## config.mk

```make
export PLATFORM = asap7
export DESIGN_NAME = pipe_adder
export DESIGN_NICKNAME = d
export VERILOG_FILES = /design/src/rtl/pipe_adder_pkg.sv /design/src/rtl/pipe_adder_stage.sv /design/src/rtl/pipe_adder.sv
export SDC_FILE = /design/constraint.sdc
export NUM_CORES = 1
export LEC_CHECK = 0
export BUFFER_PORTS_ARGS = -buffer_cell BUFx2_ASAP7_75t_R
export CORE_MARGIN = 2
export CORE_UTILIZATION = 55
export CORNER = WC
export CTS_BUF_LIST = BUFx8_ASAP7_75t_R
export CTS_CLUSTER_DIAMETER = 20
export DETAILED_ROUTE_END_ITERATION = 8
export PLACE_DENSITY = 0.87
export SLEW_MARGIN = 20
export SYNTH_ARGS = -nofsm -noshare
export SYNTH_HDL_FRONTEND = slang
export SYNTH_SLANG_ARGS = --single-unit
```

## constraint.sdc

```tcl
# times in ps, capacitances in fF
create_clock -name clk_i -period 1850 [get_ports clk_i]
set_input_delay 92.5 -clock clk_i [delete_from_list [all_inputs] [get_ports clk_i]]
set_output_delay 92.5 -clock clk_i [all_outputs]
set_load 2 [all_outputs]
```

## src/rtl/pipe_adder_pkg.sv

```systemverilog
// Shared helpers for pipe_adder: the per-chunk ripple result type and the
// chunk_add ripple function used by every pipeline slice.
package pipe_adder_pkg;

    localparam int unsigned MaxChunkW = 128;

    typedef struct packed {
        logic                 cout;
        logic [MaxChunkW-1:0] sum;
    } chunk_res_t;

    // Ripples the low w bits of a and b; result bits at and above w stay zero.
    function automatic chunk_res_t chunk_add(input logic [MaxChunkW-1:0] a,
                                             input logic [MaxChunkW-1:0] b,
                                             input logic                 cin,
                                             input int                   w);
        chunk_res_t res;
        logic       c;
        res = '0;
        c   = cin;
        for (int i = 0; i < int'(MaxChunkW); i++) begin
            if (i < w) begin
                res.sum[i] = a[i] ^ b[i] ^ c;
                c          = (a[i] & b[i]) | (c & (a[i] ^ b[i]));
            end
        end
        res.cout = c;
        return res;
    endfunction

endpackage

```

## src/rtl/pipe_adder_stage.sv

```systemverilog
// One pipeline slice: ripples chunk Index of the sum, forwards the carry and the
// not-yet-consumed operand bits, with a valid/ready register handshake.
module pipe_adder_stage
    import pipe_adder_pkg::*;
#(
    parameter int unsigned Width  = 32,
    parameter int unsigned ChunkW = 8,
    parameter int unsigned Index  = 0
) (
    input  logic             clk_i,
    input  logic             rst_ni,
    input  logic             valid_i,
    output logic             ready_o,
    input  logic [Width-1:0] a_i,
    input  logic [Width-1:0] b_i,
    input  logic [Width-1:0] sum_i,
    input  logic             carry_i,
    output logic             valid_o,
    input  logic             ready_i,
    output logic [Width-1:0] a_o,
    output logic [Width-1:0] b_o,
    output logic [Width-1:0] sum_o,
    output logic             carry_o
);

    typedef struct packed {
        logic [Width-1:0] a_rem;
        logic [Width-1:0] b_rem;
        logic [Width-1:0] sum;
        logic             carry;
    } payload_t;

    payload_t   pay_d;
    payload_t   pay_q;
    logic       valid_q;
    chunk_res_t res;
    logic       unused_hi;

    // Operands are kept right-aligned, so the next chunk is always in the low bits.
    always_comb begin
        res         = chunk_add(MaxChunkW'(a_i[ChunkW-1:0]), MaxChunkW'(b_i[ChunkW-1:0]),
                                carry_i, int'(ChunkW));
        pay_d.a_rem = a_i >> ChunkW;
        pay_d.b_rem = b_i >> ChunkW;
        pay_d.sum   = sum_i | (Width'(res.sum[ChunkW-1:0]) << (Index * ChunkW));
        pay_d.carry = res.cout;
    end

    assign unused_hi = |(res.sum >> ChunkW);

    assign ready_o = !valid_q || ready_i;

    always_ff @(posedge clk_i or negedge rst_ni) begin
        if (!rst_ni) begin
            valid_q <= 1'b0;
            pay_q   <= '0;
        end else if (ready_o) begin
            valid_q <= valid_i;
            if (valid_i) begin
                pay_q <= pay_d;
            end
        end
    end

    assign valid_o = valid_q;
    assign a_o     = pay_q.a_rem;
    assign b_o     = pay_q.b_rem;
    assign sum_o   = pay_q.sum;
    assign carry_o = pay_q.carry;

endmodule

```

## src/rtl/pipe_adder.sv

```systemverilog
// Pipelined Width-bit adder built from Stages ripple slices with valid/ready flow control.
// Define PIPE_ADDER_SUB_EN to add a per-operation sub_i select computing A - B.
module pipe_adder
    import pipe_adder_pkg::*;
#(
    parameter int unsigned Width  = 32,
    parameter int unsigned Stages = 4
) (
    input  logic             clk_i,
    input  logic             rst_ni,
    input  logic             in_valid_i,
    output logic             in_ready_o,
    input  logic [Width-1:0] in1_i,
    input  logic [Width-1:0] in2_i,
    input  logic             carry_i,
`ifdef PIPE_ADDER_SUB_EN
    input  logic             sub_i,
`endif
    output logic             out_valid_o,
    input  logic             out_ready_i,
    output logic [Width-1:0] sum_o,
    output logic             carry_o
);

    localparam int unsigned ChunkW = Width / Stages;

    if (Stages < 1 || Stages > Width) begin : g_bad_stages
        $error("pipe_adder: Stages must be in 1..Width");
    end
    if (Width % Stages != 0) begin : g_bad_split
        $error("pipe_adder: Width must be a multiple of Stages");
    end
    if (ChunkW > MaxChunkW) begin : g_bad_chunk
        $error("pipe_adder: chunk width exceeds MaxChunkW");
    end

    logic [Width-1:0] b_in;
    logic             c_in;

`ifdef PIPE_ADDER_SUB_EN
    // Subtraction rides the same adders as A + ~B + 1, so later stages need no sub flag.
    assign b_in = sub_i ? ~in2_i : in2_i;
    assign c_in = sub_i ? 1'b1 : carry_i;
`else
    assign b_in = in2_i;
    assign c_in = carry_i;
`endif

    logic [Stages:0]  valid_s;
    logic [Stages:0]  carry_s;
    logic [Width-1:0] a_s   [Stages+1];
    logic [Width-1:0] b_s   [Stages+1];
    logic [Width-1:0] sum_s [Stages+1];
    logic             unused_ops;

    assign valid_s[0] = in_valid_i;
    assign carry_s[0] = c_in;
    assign a_s[0]     = in1_i;
    assign b_s[0]     = b_in;
    assign sum_s[0]   = '0;

    for (genvar k = 0; k < Stages; k++) begin : g_stage
        logic ready;
        logic ready_nxt;

        if (k == Stages - 1) begin : g_tail
            assign ready_nxt = out_ready_i;
        end else begin : g_link
            assign ready_nxt = g_stage[k+1].ready;
        end

        pipe_adder_stage #(
            .Width  (Width),
            .ChunkW (ChunkW),
            .Index  (k)
        ) u_stage (
            .clk_i   (clk_i),
            .rst_ni  (rst_ni),
            .valid_i (valid_s[k]),
            .ready_o (ready),
            .a_i     (a_s[k]),
            .b_i     (b_s[k]),
            .sum_i   (sum_s[k]),
            .carry_i (carry_s[k]),
            .valid_o (valid_s[k+1]),
            .ready_i (ready_nxt),
            .a_o     (a_s[k+1]),
            .b_o     (b_s[k+1]),
            .sum_o   (sum_s[k+1]),
            .carry_o (carry_s[k+1])
        );
    end

    assign unused_ops = ^{a_s[Stages], b_s[Stages]};

    assign in_ready_o  = g_stage[0].ready;
    assign out_valid_o = valid_s[Stages];
    assign sum_o       = sum_s[Stages];
    assign carry_o     = carry_s[Stages];

endmodule

```

## asap7_excerpts/config.mk

```make
# Some lines of asap7/config.mk
# A value set with ?= is a default, which the design's own settings replace.
export DONT_USE_CELLS          = *x1p*_ASAP7* *xp*_ASAP7*
export DONT_USE_CELLS          += SDF* ICG*
export IO_PLACER_H             ?= M4
export IO_PLACER_V             ?= M5
export PLACE_DENSITY ?= 0.60
export MIN_ROUTING_LAYER       ?= M2
export MIN_CLK_ROUTING_LAYER   ?= M4
export MAX_ROUTING_LAYER       ?= M7
```

## asap7_excerpts/tech.lef

```lef
# Some lines of asap7/lef/asap7_tech_1x_201209.lef
LAYER M1
  TYPE ROUTING ;
  DIRECTION VERTICAL ;
  PITCH 0.036 ;
  WIDTH 0.018 ;
END M1
LAYER M2
  TYPE ROUTING ;
  DIRECTION HORIZONTAL ;
  WIDTH 0.018 ;
  PITCH 0.045 0.036 ;
END M2
LAYER M3
  TYPE ROUTING ;
  DIRECTION VERTICAL ;
  PITCH 0.036 ;
  WIDTH 0.018 ;
END M3
LAYER M4
  TYPE ROUTING ;
  DIRECTION HORIZONTAL ;
  PITCH 0.048 ;
  WIDTH 0.024 ;
END M4
LAYER M5
  TYPE ROUTING ;
  DIRECTION VERTICAL ;
  PITCH 0.048 ;
  WIDTH 0.024 ;
END M5
LAYER M6
  TYPE ROUTING ;
  DIRECTION HORIZONTAL ;
  PITCH 0.064 ;
  WIDTH 0.032 ;
END M6
LAYER M7
  TYPE ROUTING ;
  DIRECTION VERTICAL ;
  PITCH 0.064 ;
  WIDTH 0.032 ;
  TYPE ROUTING ;
  DIRECTION VERTICAL ;
END M7
# Some lines of asap7/lef/asap7sc7p5t_28_R_1x_220121a.lef
SITE asap7sc7p5t
  CLASS CORE ;
  SIZE 0.054 BY 0.270 ;
END asap7sc7p5t
```

## asap7_excerpts/setRC.tcl

```tcl
# Some lines of asap7/setRC.tcl
# Resistance in kohm and capacitance in fF, per um of wire. Final timing uses extracted values instead.
set_layer_rc -layer M2 -resistance 4.62311E-02 -capacitance 1.84542E-01
set_layer_rc -layer M3 -resistance 3.63251E-02 -capacitance 1.53955E-01
set_layer_rc -layer M4 -resistance 2.03083E-02 -capacitance 1.89434E-01
set_layer_rc -layer M5 -resistance 1.93005E-02 -capacitance 1.71593E-01
set_layer_rc -layer M6 -resistance 1.18619E-02 -capacitance 1.76146E-01
set_layer_rc -layer M7 -resistance 1.25311E-02 -capacitance 1.47030E-01
set_wire_rc -signal -resistance 3.23151E-02 -capacitance 1.73323E-01
set_wire_rc -clock -resistance 5.13971E-02 -capacitance 1.44549E-01
```

## asap7_excerpts/cells.lib

```liberty
/* An excerpt, not the whole library; the values are those that the flow read. It holds, for a
   selection of cell families, the type with the most instances after synthesis of run 1. It also
   covers part of the worst setup path after layout of run 1. Some of that path's arcs have their
   delay table, with only the index points near the path's slews and loads. Where several tables fit
   an arc's edges, the slowest sets its delay; tables that set no delay on this path are left out.
   Units and nominal conditions, the same in each file, are given once. Everything else is left out.
   */
/* asap7/lib/NLDM/asap7sc7p5t_AO_RVT_SS_nldm_211120.lib.gz */
library (asap7sc7p5t_AO_RVT_SS_nldm_211120) {
  delay_model : table_lookup;
  capacitive_load_unit (1,ff);
  leakage_power_unit : "1pW";
  time_unit : "1ps";
  voltage_unit : "1V";
  nom_temperature : 100;
  nom_voltage : 0.63;
  operating_conditions (PVT_0P63V_100C) {
    process : 1;
    temperature : 100;
    voltage : 0.63;
  }
  lu_table_template (delay_template_7x7_x1) {
    variable_1 : input_net_transition;
    variable_2 : total_output_net_capacitance;
  }
  cell (AOI21x1_ASAP7_75t_R) {
    area : 0.11664;
    leakage_power () {
      value : 1808.77;
    }
    pin (Y) {
      direction : output;
      function : "(!A1 * !B) + (!A2 * !B)";
      max_capacitance : 23.04;
      timing () {
        related_pin : "A1";
        timing_sense : negative_unate;
        timing_type : combinational;
        cell_rise (delay_template_7x7_x1) {
          index_1 ("20, 40, 80");
          index_2 ("0.36, 0.72");
          values ( \
            "15.4834, 18.0804", \
            "18.338, 21.5428", \
            "22.2582, 26.2221" \
          );
        }
      }
    }
    pin (A1) {
      direction : input;
      capacitance : 1.02945;
    }
    pin (A2) {
      direction : input;
      capacitance : 0.885352;
    }
    pin (B) {
      direction : input;
      capacitance : 1.06635;
    }
  }
}
/* asap7/lib/NLDM/asap7sc7p5t_INVBUF_RVT_SS_nldm_220122.lib.gz */
library (asap7sc7p5t_INVBUF_RVT_SS_nldm_211120) {
  lu_table_template (delay_template_7x7_x1) {
    variable_1 : input_net_transition;
    variable_2 : total_output_net_capacitance;
  }
  cell (INVx1_ASAP7_75t_R) {
    area : 0.04374;
    leakage_power () {
      value : 707.158;
    }
    pin (Y) {
      direction : output;
      function : "!A";
      max_capacitance : 46.08;
      timing () {
        related_pin : "A";
        timing_sense : negative_unate;
        timing_type : combinational;
        cell_fall (delay_template_7x7_x1) {
          index_1 ("40, 80, 160");
          index_2 ("0.72, 1.44, 2.88");
          values ( \
            "17.9629, 23.5335, 31.9242", \
            "24.2246, 32.2549, 44.0278", \
            "32.7812, 43.8698, 60.0924" \
          );
        }
      }
    }
    pin (A) {
      direction : input;
      capacitance : 0.578766;
    }
  }
}
/* asap7/lib/NLDM/asap7sc7p5t_SEQ_RVT_SS_nldm_220123.lib */
library (asap7sc7p5t_SEQ_RVT_SS_nldm_220123) {
  lu_table_template (delay_template_7x7) {
    variable_1 : input_net_transition;
    variable_2 : total_output_net_capacitance;
  }
  cell (DFFASRHQNx1_ASAP7_75t_R) {
    area : 0.37908;
    leakage_power () {
      value : 4004.39;
    }
    pin (QN) {
      direction : output;
      function : "IQN";
      max_capacitance : 46.08;
      timing () {
        related_pin : "CLK";
        timing_sense : non_unate;
        timing_type : rising_edge;
        cell_rise (delay_template_7x7) {
          index_1 ("10, 20, 40");
          index_2 ("0.72, 1.44, 2.88, 5.76");
          values ( \
            "77.2531, 85.3986, 98.8772, 121.191", \
            "80.9714, 89.1247, 102.605, 124.919", \
            "87.9139, 96.0466, 109.524, 131.846" \
          );
        }
      }
    }
    pin (CLK) {
      direction : input;
      capacitance : 0.433982;
    }
    pin (D) {
      direction : input;
      capacitance : 0.527811;
    }
    pin (RESETN) {
      direction : input;
      capacitance : 0.704025;
    }
    pin (SETN) {
      direction : input;
      capacitance : 1.02641;
    }
    ff (IQN,IQNN) {
      clear : "!SETN";
      clocked_on : "CLK";
      next_state : "!D";
      preset : "!RESETN";
    }
  }
}
/* asap7/lib/NLDM/asap7sc7p5t_SIMPLE_RVT_SS_nldm_211120.lib.gz */
library (asap7sc7p5t_SIMPLE_RVT_SS_nldm_211120) {
  lu_table_template (delay_template_7x7_x1) {
    variable_1 : input_net_transition;
    variable_2 : total_output_net_capacitance;
  }
  cell (FAx1_ASAP7_75t_R) {
    area : 0.20412;
    pin (CON) {
      direction : output;
      function : "(!A * !B) + (!A * !CI) + (!B * !CI)";
      max_capacitance : 46.08;
      timing () {
        related_pin : "CI";
        timing_sense : negative_unate;
        timing_type : combinational;
        when : "(!A * B)";
        cell_rise (delay_template_7x7_x1) {
          index_1 ("20, 40");
          index_2 ("0.72, 1.44");
          values ( \
            "32.0129, 41.5366", \
            "38.159, 47.5405" \
          );
        }
      }
    }
    pin (SN) {
      direction : output;
      function : "(A * B * !CI) + (A * !B * CI) + (!A * B * CI) + (!A * !B * !CI)";
      max_capacitance : 46.08;
      timing () {
        related_pin : "CON";
        timing_sense : negative_unate;
        timing_type : combinational_fall;
        when : "(A * B * !CI)";
        cell_fall (delay_template_7x7_x1) {
          index_1 ("40, 80");
          index_2 ("0.72, 1.44");
          values ( \
            "24.0216, 30.1571", \
            "32.0357, 40.5144" \
          );
        }
      }
    }
    pin (A) {
      direction : input;
      capacitance : 1.68142;
    }
    pin (B) {
      direction : input;
      capacitance : 1.83977;
    }
    pin (CI) {
      direction : input;
      capacitance : 1.3961;
    }
  }
}
```

; ---- Cells and area after synthesis of run 1, for the excerpt's cell types
[synth_cells_by_type]
columns = lib_cell, n, total_area_um2
row1 = DFFASRHQNx1, 184, 69.751
row2 = AOI21x1, 155, 18.079
row3 = INVx1, 117, 5.118
row4 = FAx1, 32, 6.532
row5 = types not in the excerpt (20), 277, 27.527
row6 = total, 765, 127.006

; ---- Cell delays on the worst setup path of the routed design of run 1
; Extracted parasitics: loads include the wires, and delays are computed at the effective capacitance, not at the whole load.
[layout_path_start]
kind = register to register
launch_clock_arrival_ps = 90.9
[layout_path_arcs]
columns = lib_cell, pins, edge_in_out, input_wire_delay_ps, input_slew_ps, load_fF, arc_delay_ps, t_out_ps
row1 = DFFASRHQNx1, CLK->QN, rise->rise, 0.0, 25.2, 1.92, 95.4, 186.3
row2 = INVx1, A->Y, rise->fall, 0.2, 49.1, 1.91, 28.5, 214.9
row3 = FAx1, B->CON, fall->rise, 0.1, 31.3, 0.68, 38.2, 253.2
row4 = INVx1, A->Y, rise->fall, 0.0, 54.3, 1.43, 26.5, 279.7
row5 = FAx1, CI->CON, fall->rise, 0.1, 27.6, 0.61, 32.9, 312.7
row6 = INVx1, A->Y, rise->fall, 0.0, 52.8, 1.44, 26.2, 338.9
row7 = FAx1, CI->CON, fall->rise, 0.1, 27.4, 0.62, 32.9, 372.0
row8 = INVx1, A->Y, rise->fall, 0.0, 53.0, 1.48, 26.6, 398.6
row9 = FAx1, CI->CON, fall->rise, 0.1, 27.9, 0.64, 33.4, 432.1
row10 = INVx1, A->Y, rise->fall, 0.0, 53.4, 1.46, 26.5, 458.7
row11 = FAx1, CI->CON, fall->rise, 0.1, 27.8, 0.85, 36.0, 494.8
row12 = INVx1, A->Y, rise->fall, 0.1, 58.4, 1.55, 28.3, 523.1
row13 = FAx1, CI->CON, fall->rise, 0.2, 30.1, 0.79, 36.0, 559.3
row14 = INVx1, A->Y, rise->fall, 0.1, 57.2, 1.57, 28.1, 587.4
row15 = FAx1, CI->CON, fall->rise, 0.1, 29.8, 0.81, 36.2, 623.7
row16 = INVx1, A->Y, rise->fall, 0.1, 57.3, 1.76, 29.4, 653.1
row17 = FAx1, CI->CON, fall->rise, 0.3, 32.1, 1.38, 44.4, 697.8
row18 = FAx1, CON->SN, rise->fall, 0.0, 70.8, 1.22, 35.7, 733.5
row19 = AOI21x1, A1->Y, fall->rise, 0.1, 64.5, 0.60, 23.1, 756.7
[layout_capture]
arrival_time_ps = 756.8
t_required_ps = 1904.7
path_slack_ps = 1148.0

==> metrics.cfg, run 1 <==
[run_status]
status=complete, no violations

[sta]
grt_setup_unrepaired=no
finalHoldViolations=0
worst_pin_slew_ps=240
skew_ps=6.55
fin_ws_ps=1148
setup_viol=0
fmax_ghz=1.42
slew-limit-headroom_pct=25.0
finalSetupTns_ps=0
slew_violations=0
final.min_clock_period_ps=702
fin_hold_ws_ps=6.60
post-route-period-util_pct=37.9

[pwr]
leakagePower_nw=1220
power.density_mw_per_mm2=2150
power.total_w=0.000316
ir_drop_v=0.000904

[clocking]
clk_pin_slew_ps=28
clkLatencyLatePin_ps=92
post_cts.repair.setup_buffers=0
cts_tree=done
cts_sinks=184
numCtsBuffers=17
htreeDepth=4
ctsHoldBuffers=0
cts_resized=0
clock-root-buffer=BUFx8
cts.path.max_buffers=2

[global_route]
gr-total-overflow=0
grt_max_degree=98
grt_pass1_vias=7056
grt_pass1_wl_mm=3.65
grtUsageTotal_pct=7.49

[worst_setup_path]
critPathRequiredTime_ps=1905
start_kind=register
crit_type=register to register
critPathArrivalTime_ps=757
path_max_fanout=2
cp-end-kind=register

[logic_synthesis]
syn_area_sq_um=127
syn_inst=765
ys_types=24
yosysWarningCount=1
seq_area_frac_synth_pct=54.9
ys_seq_elements=184
avgSynthCellArea_sq_um=0.166

[die]
start_util_pct=56.6
die_w_um=19.2
io_pins=104
dieArea_sq_um=368
core-area_sq_um=225
die_h_um=19.2
num_rows=55

[detailed_routing]
m3_length_mm=1.04
ant_nets=0
drc=0
initialDrtViolationCount=326
wl_per_cell_um=1.94
num_vias=7736
wl_mm=2.24
route.m4.wl_um=261
drt-m2-wl_um=854
drt-pass1-iter-count=6
vias_per_cell=6.70

[final_layout]
drive_gt1_share_pct=27.3
nNetsFinal=1132
fill_cells=1067
num_antenna_cells=0
area_delta_synth_final_pct=15.9
stdcell_count=1154

[place]
pre_cts_ws_ps=1135
routabilityCongestion=0.573
placed_cells=1119
dp_hpwl_mm=1.63
io_buffers=103

[hold_path]
min_path_type=primary input to async pin

[flow_run]
drv_cap=0

## flip-flops by register name (all words and copies together), names as in the netlist
register and count:
g_stage.u_stage.sum_o 80, g_stage.u_stage.a_o 48, g_stage.u_stage.b_o 48, g_stage.u_stage.carry_o 4, g_stage.u_stage.valid_o 4
## path summary, 6_finish.rpt
path                                                          start                                        to  slack (ps)  cells past startpoint
setup / recovery              g_stage[1].u_stage.b_o[0]$_DFFE_PN0P_  g_stage[2].u_stage.sum_o[23]$_DFFE_PN0P_        1148                     17
hold / removal                                               rst_ni    g_stage[1].u_stage.a_o[15]$_DFFE_PN0P_           7                      1
setup reg to reg              g_stage[1].u_stage.b_o[0]$_DFFE_PN0P_  g_stage[2].u_stage.sum_o[23]$_DFFE_PN0P_        1148                     17
hold reg to reg            g_stage[2].u_stage.sum_o[12]$_DFFE_PN0P_  g_stage[3].u_stage.sum_o[12]$_DFFE_PN0P_          79                      1
max in group asynchronous                                    rst_ni    g_stage[1].u_stage.carry_o$_DFFE_PN0P_        1633                      4
min in group clk_i                                      out_ready_i    g_stage[3].u_stage.valid_o$_DFFE_PN0P_          23                      2
## cell usage in the layout (no fill, tap or decap), types with 3 or more instances in the layout
cell / n
DFFASRHQNx1: 184
AOI21x1: 155
BUFx10: 4
BUFx2: 111
AO21x2: 30
INVx1: 119
AOI22x1: 8
AND2x2: 8
NOR2x1: 3
OA21x2: 91
FAx1: 32
AND3x1: 49
TIEHIx1: 184
BUFx8: 20
AO21x1: 19
INVx3: 5
## power by group
part	switching, W	leakage [nW]	internal (W)
Clock	0.0000322	77.6	0.0000295
Combinational	0.0000561	659	0.0000486
Sequential	0.0000207	483	0.000128
## cells in the mapped netlist, drive strengths merged
cell / instances / share of area [%]
OA21: 91 / 7.3
AOI21: 155 / 14
OAI21: 1 / 0.092
TIEHI: 1 / 0.034
AND3: 49 / 3.4
FA: 32 / 5.1
NAND2: 4 / 0.37
INV: 117 / 4.0
DFFASRHQN: 184 / 55
AO21: 49 / 3.7
OR2: 1 / 0.069
BUF: 58 / 4.6
OR4: 1 / 0.080
NOR2: 3 / 0.21
NOR3: 1 / 0.13
OR5: 1 / 0.092
AOI22: 8 / 0.92
AND2: 9 / 0.67
## per-stage QoR
step,area (sq um),util (%)
after floorplan,135,-
after global placement,141,62.8
after detailed placement,142,63.1
after CTS,146,65.1
after global routing,147,65.5
final,147,65.5
## cell type report
| type | instances | area [sq um] | area share, % |
|---|---|---|---|
| clock buffer | 19 | 3.32 | 2.26 |
| clock inverter | 13 | 0.991 | 0.674 |
| inverter | 117 | 5.13 | 3.49 |
| multi-input combinational | 405 | 46.2 | 31.4 |
| sequential | 184 | 69.8 | 47.4 |
| tap | 110 | 3.21 | 2.18 |
| tie | 184 | 8.05 | 5.47 |
| timing repair buffer | 122 | 10.5 | 7.12 |
## cells by family (layout without fill, tap and decap cells)
kind of cell               after synthesis  after routing  share of synthesized area [%]
AOI/OAI and AO/OA                      304            304                           26.3
adders and majority gates               32             32                           5.14
buffers and inverters                  175            271                           8.64
DFF                                    184            184                           54.9
other                                    1            184                         0.0344
and+or+nand+nor                         69             69                           4.98
## critical path, cell delays in order (launching register included)
cell and delay [ps]:
DFFASRHQNx1 95, INVx1 28, FAx1 38, INVx1 26, FAx1 33, INVx1 26
FAx1 33, INVx1 27, FAx1 33, INVx1 27, FAx1 36, INVx1 28
FAx1 36, INVx1 28, FAx1 36, INVx1 29, FAx1 80, AOI21x1 23
## routing by layer
layer	up-vias	GRT usage (%)	share of wire (%)
M7	-	0	0
M6	0	0	0
M5	2	2.45	3.8
M4	62	2.61	12
M3	545	13.4	46
M2	4343	18.8	38
M1	2784	-	-
(Power assumes the default switching activity.)
==> run 2, diff against run 1 <==
==> constraint.sdc (replaced) <==
# times in ps, capacitances in fF
create_clock -name clk_i -period 720 [get_ports clk_i]
set_input_delay 36 -clock clk_i [delete_from_list [all_inputs] [get_ports clk_i]]
set_output_delay 36 -clock clk_i [all_outputs]
set_load 2 [all_outputs]
==> metrics.cfg, run 2 (synthesized netlist as in run 1, its figures left out) <==
[final_layout]
utilization_pct=68.8
fill_cells=958
num_antenna_cells=0
drive_gt1_share_pct=33.9
area_delta_synth_final_pct=21.6
final-seq-area_sq_um=69.8
nNetsFinal=1233
most-common-layout-cells=BUFx2, DFFASRHQNx1, TIEHIx1
largest_register_ffs=80
final_common_cell=BUFx2
post-route-cell-area_sq_um=154
multiInputGateArea_sq_um=46.2
stdcell_count=1253

[sta]
post-route-period-util_pct=96.4
slew-limit-headroom_pct=26.3
setup_viol=0
skew_ps=7.36
finalHoldViolations=0
grt_setup_unrepaired=yes
worst_pin_slew_ps=236
slew_violations=0
final.min_clock_period_ps=694
fin_hold_ws_ps=4.68
fmax_ghz=1.44

[clocking]
cts_tree=done
cts_sinks=184
htreeDepth=4
cts.path.max_buffers=2
clkLatencyLatePin_ps=94
numCtsBuffers=17
clk_pin_slew_ps=27
clock-root-buffer=BUFx8

[flow_run]
drv_cap=0

[detailed_routing]
num_vias=8356
initialDrtViolationCount=271
drt-pass1-iter-count=4
ant_nets=0
top_layer_used=M5
wl_per_cell_um=1.90
m3_length_mm=1.15
route.m4.wl_um=276
wl_mm=2.38
drt-m2-wl_um=877
vias_per_cell=6.67
drc=0

[pwr]
clockPowerShare_pct=19.8
sequentialPowerShare_pct=46.4
intPower_w=0.000537
switchingPower_w=0.000284
leakagePower_nw=1310
p_comb_share_pct=33.9
p_sw_share_pct=34.5
ir_drop_v=0.00199
power.density_mw_per_mm2=5320

[worst_setup_path]
r2r_end=g_stage[1].u_stage.sum_o[15]$_DFFE_PN0P_
reg2reg_depth=18
crit_chain=INVx2 -> FAx1 -> INVx1 -> FAx1 -> INVx1 -> FAx1 -> INVx1 -> FAx1 -> INVx1 -> FAx1 -> INVx1 -> FAx1 -> INVx1 -> FAx1 -> INVx1 -> FAx1 -> AND3x1 -> AOI21x1
path_max_fanout=2
r2r_setup_slack_ps=26
critPathTopFamily=adder cells
crit_type=register to register
cp_slowest_stage_delay_ps=89
timing.rr.start=g_stage[0].u_stage.b_o[0]$_DFFE_PN0P_
worst_path_most_repeated_cell=FAx1
cp-end-kind=register
critPathRequiredTime_ps=774
start_kind=register
critPathArrivalTime_ps=749
critical-path-slowest-cell=DFFASRHQNx1
worst-path-buf-inv=8

[place]
placed_cells=1117
place_area_sq_um=141
dp_hpwl_mm=1.63
routabilityCongestion=0.566
io_buffers=103

[die]
die_w_um=19.2
core-area_sq_um=225
dieArea_sq_um=368
die_h_um=19.2
num_rows=55
io_pins=104
start_util_pct=56.6

[global_route]
gr-total-overflow=0
grt_max_degree=93
grt_pass1_wl_mm=3.76
grtUsageTotal_pct=7.67
grt_pass1_vias=7306

[hold_path]
hold_end=g_stage[0].u_stage.a_o[7]$_DFFE_PN0P_
whs_path_depth=3
min_path_type=primary input to register
hp-start=in1_i[15]

[run_status]
status=complete, no violations

[run 2: routing by layer]
metal	track usage (%)	up-vias
M1	-	2984
M2	19.5	4693
M3	13.8	613
M4	2.44	66
M5	2.29	0
M6	0	0
M7	0	-
[run 2: repair_timing]
action	CTS	global route
hold buffers	68	31
setup buffers	0	4
setup endpoints to repair	0	3
endpoints found under the hold margin	141	57
resized for setup	0	1
[run 2: final cells by class]
class / instances / share of cell area, %
clock buffer: 20 / 2.27
clock inverter: 10 / 0.708
multi-input combinational: 405 / 29.9
timing repair buffer: 223 / 11.3
sequential: 184 / 45.1
inverter: 117 / 3.33
tap: 110 / 2.08
tie: 184 / 5.21
[run 2: power groups by stage]
stage	sequential, W	clock, W	combinational, W
4_1_cts	0.000381	0.000162	0.000275
2_1_floorplan	0.000376	0	0.000224
5_1_grt	0.000386	0.000170	0.000297
3_3_place_gp	0.000384	0	0.000266
3_5_place_dp	0.000387	0	0.000269
6_report	0.000381	0.000162	0.000278
[run 2: worst min-delay path: cells and delay by family]
family / cells / cell delay [ps]
buf+inv: 2 / 50
compound gates: 1 / 34
[run 2: worst max path at each step]
stage,endpoint,from,slack (ps),cells past startpoint
after global placement,g_stage[1].u_stage.sum_o[15]$_DFFE_PN0P_,g_stage[0].u_stage.b_o[0]$_DFFE_PN0P_,49,18
after detailed placement,g_stage[2].u_stage.sum_o[23]$_DFFE_PN0P_,g_stage[1].u_stage.b_o[0]$_DFFE_PN0P_,30,17
after floorplan,g_stage[2].u_stage.sum_o[23]$_DFFE_PN0P_,g_stage[1].u_stage.b_o[0]$_DFFE_PN0P_,69,17
final,g_stage[1].u_stage.sum_o[15]$_DFFE_PN0P_,g_stage[0].u_stage.b_o[0]$_DFFE_PN0P_,26,18
after global routing,g_stage[1].u_stage.sum_o[15]$_DFFE_PN0P_,g_stage[0].u_stage.b_o[0]$_DFFE_PN0P_,-11,18
after CTS,g_stage[1].u_stage.sum_o[15]$_DFFE_PN0P_,g_stage[0].u_stage.b_o[0]$_DFFE_PN0P_,24,18
[run 2: stage by stage]
step / setup TNS (ps) / total power [W] / setup slack [ps]
2_1_floorplan: 0 / 0.000600 / 69.1
3_3_place_gp: 0 / 0.000650 / 49.3
3_5_place_dp: 0 / 0.000656 / 30.4
4_1_cts: 0 / 0.000818 / 23.8
5_1_grt: -13.4 / 0.000852 / -10.8
6_report: 0 / 0.000822 / 25.6
==> run 3, diff against run 2 <==
--- a/config.mk
+++ b/config.mk
@@ -6,7 +6,7 @@
 export NUM_CORES = 1
 export LEC_CHECK = 0
 export BUFFER_PORTS_ARGS = -buffer_cell BUFx2_ASAP7_75t_R
-export CORE_MARGIN = 2
+export CORE_MARGIN = 0.5
 export CORE_UTILIZATION = 55
 export CORNER = WC
 export CTS_BUF_LIST = BUFx8_ASAP7_75t_R
==> constraint.sdc (replaced) <==
# times in ps, capacitances in fF
create_clock -name clk_i -period 720 [get_ports clk_i]
set_input_delay 36 -clock clk_i [delete_from_list [all_inputs] [get_ports clk_i]]
set_output_delay 36 -clock clk_i [all_outputs]
set_load 10 [all_outputs]
==> metrics.cfg, run 3 (synthesized netlist as in run 1, its figures left out) <==
[final_layout]
multiInputGateArea_sq_um=46.2
final-seq-area_sq_um=69.8
fill_cells=1083
area_delta_synth_final_pct=20.1
stdcell_count=1234
final_common_cell=BUFx2
drive_gt1_share_pct=32.5
nNetsFinal=1210
most-common-layout-cells=BUFx2, DFFASRHQNx1, TIEHIx1
largest_register_ffs=80
num_antenna_cells=0

[clocking]
numCtsBuffers=17
cts.path.max_buffers=2
htreeDepth=4
clk_pin_slew_ps=26
clock-root-buffer=BUFx8
clkLatencyLatePin_ps=92
cts_tree=done
cts_sinks=184

[worst_setup_path]
crit_type=register to register
critPathArrivalTime_ps=757
path_max_fanout=2
cp-end-kind=register
critPathRequiredTime_ps=777
start_kind=register
reg2reg_depth=18

[sta]
fmax_ghz=1.43
skew_ps=6.74
finalSetupTns_ps=0
final.min_clock_period_ps=700
worst_pin_slew_ps=242
slew_violations=0
fin_ws_ps=20.1
post-route-period-util_pct=97.2
slew-limit-headroom_pct=24.2
finalHoldViolations=0
grt_setup_unrepaired=yes
setup_viol=0

[pwr]
p_sw_share_pct=39.2
switchingPower_w=0.000345
leakagePower_nw=1280
power.density_mw_per_mm2=5760
clockPowerShare_pct=17.9
p_comb_share_pct=38.7
sequentialPowerShare_pct=43.4
ir_drop_v=0.00268
intPower_w=0.000533

[detailed_routing]
drt-pass1-iter-count=3
ant_nets=0
wl_per_cell_um=1.74
num_vias=8093
initialDrtViolationCount=210
drc=0
vias_per_cell=6.56
wl_mm=2.15

[die]
start_util_pct=55.6
num_rows=56
die_w_um=16.2
die_h_um=16.2
io_pins=104
dieArea_sq_um=262
core-area_sq_um=229

[place]
dp_hpwl_mm=1.48
placed_cells=1123
io_buffers=103
pre_cts_ws_ps=28.9
routabilityCongestion=0.551

[global_route]
grt_util_m3_pct=19.5
grt_pass1_vias=7487
grt.m4_usage_pct=2.15
grt-busiest-layer=M2
m2_usage_pct=26.8
grt_pass1_wl_mm=3.58
grt_max_degree=97
grtUsageTotal_pct=10.3
gr-total-overflow=0

[hold_path]
whs_path_depth=3
min_path_type=primary input to register

[flow_run]
drv_cap=0

[run_status]
status=complete, no violations

-- run 3: cell types whose count changed in the layout (fill, tap and decap cells not counted), sizes merged --
| cell | previous run | this run |
|---|---|---|
| BUF | 243 | 219 |
| INV | 126 | 130 |
| CKINVDC | 1 | 0 |
-- run 3: what timing repair did --
item | 4_1_cts | 5_1_grt
hold buffers | 55 | 21
resized for setup | 0 | 1
endpoints found under the setup margin | 0 | 3
setup buffers | 0 | 1
hold endpoints to repair | 137 | 21
-- run 3: metal layers --
layer	wire [um]	vias up
M4	216	61
M7	0	-
M1	-	2942
M3	1080	549
M6	0	0
M5	55	0
M2	792	4541
-- run 3: per-stage QoR --
step	instance area (sq um)	hold WS, ps	util [%]	total power, W
6_report	153	4.69	66.7	0.000879
5_1_grt	153	0.240	66.7	0.000908
4_1_cts	150	0.586	65.7	0.000877
3_5_place_dp	142	71.0	62.1	0.000720
3_3_place_gp	141	69.6	61.8	0.000713
2_1_floorplan	135	7.75	-	0.000665
-- run 3: area by class of cell --
cell class / count / area share (%)
Clock buffer: 19 / 2.18
Timing Repair Buffer: 200 / 10.4
Tie cell: 184 / 5.28
Sequential cell: 184 / 45.7
Inverter: 117 / 3.37
Clock inverter: 13 / 0.640
Multi-Input combinational cell: 405 / 30.3
Tap cell: 112 / 2.14
-- run 3: worst paths after layout --
kind,from,to,slack (ps)
max in group asynchronous,rst_ni,g_stage[0].u_stage.a_o[1]$_DFFE_PN0P_,499
min in group asynchronous,rst_ni,g_stage[3].u_stage.sum_o[25]$_DFFE_PN0P_,5
min,in2_i[14],g_stage[0].u_stage.b_o[6]$_DFFE_PN0P_,5
min reg2reg,g_stage[2].u_stage.sum_o[2]$_DFFE_PN0P_,g_stage[3].u_stage.sum_o[2]$_DFFE_PN0P_,76
max reg2reg,g_stage[0].u_stage.b_o[0]$_DFFE_PN0P_,g_stage[1].u_stage.sum_o[15]$_DFFE_PN0P_,20
max,g_stage[0].u_stage.b_o[0]$_DFFE_PN0P_,g_stage[1].u_stage.sum_o[15]$_DFFE_PN0P_,20
-- run 3: critical path: stages (launching register included) --
cell and delay [ps]:
DFFASRHQNx1 89, INVx2 22, FAx1 35, INVx1 28, FAx1 35, INVx1 27, FAx1 34, INVx1 27
FAx1 35, INVx1 28, FAx1 35, INVx1 27, FAx1 33, INVx1 27, FAx1 36, INVx1 28
FAx1 63, AND3x1 36, AOI21x1 18
-- run 3: power by group through the flow --
stage	registers [W]	logic, W	clock network, W
6_report	0.000382	0.000340	0.000157
5_1_grt	0.000386	0.000356	0.000166
3_5_place_dp	0.000387	0.000333	0
4_1_cts	0.000382	0.000338	0.000158
3_3_place_gp	0.000385	0.000327	0
2_1_floorplan	0.000376	0.000288	0
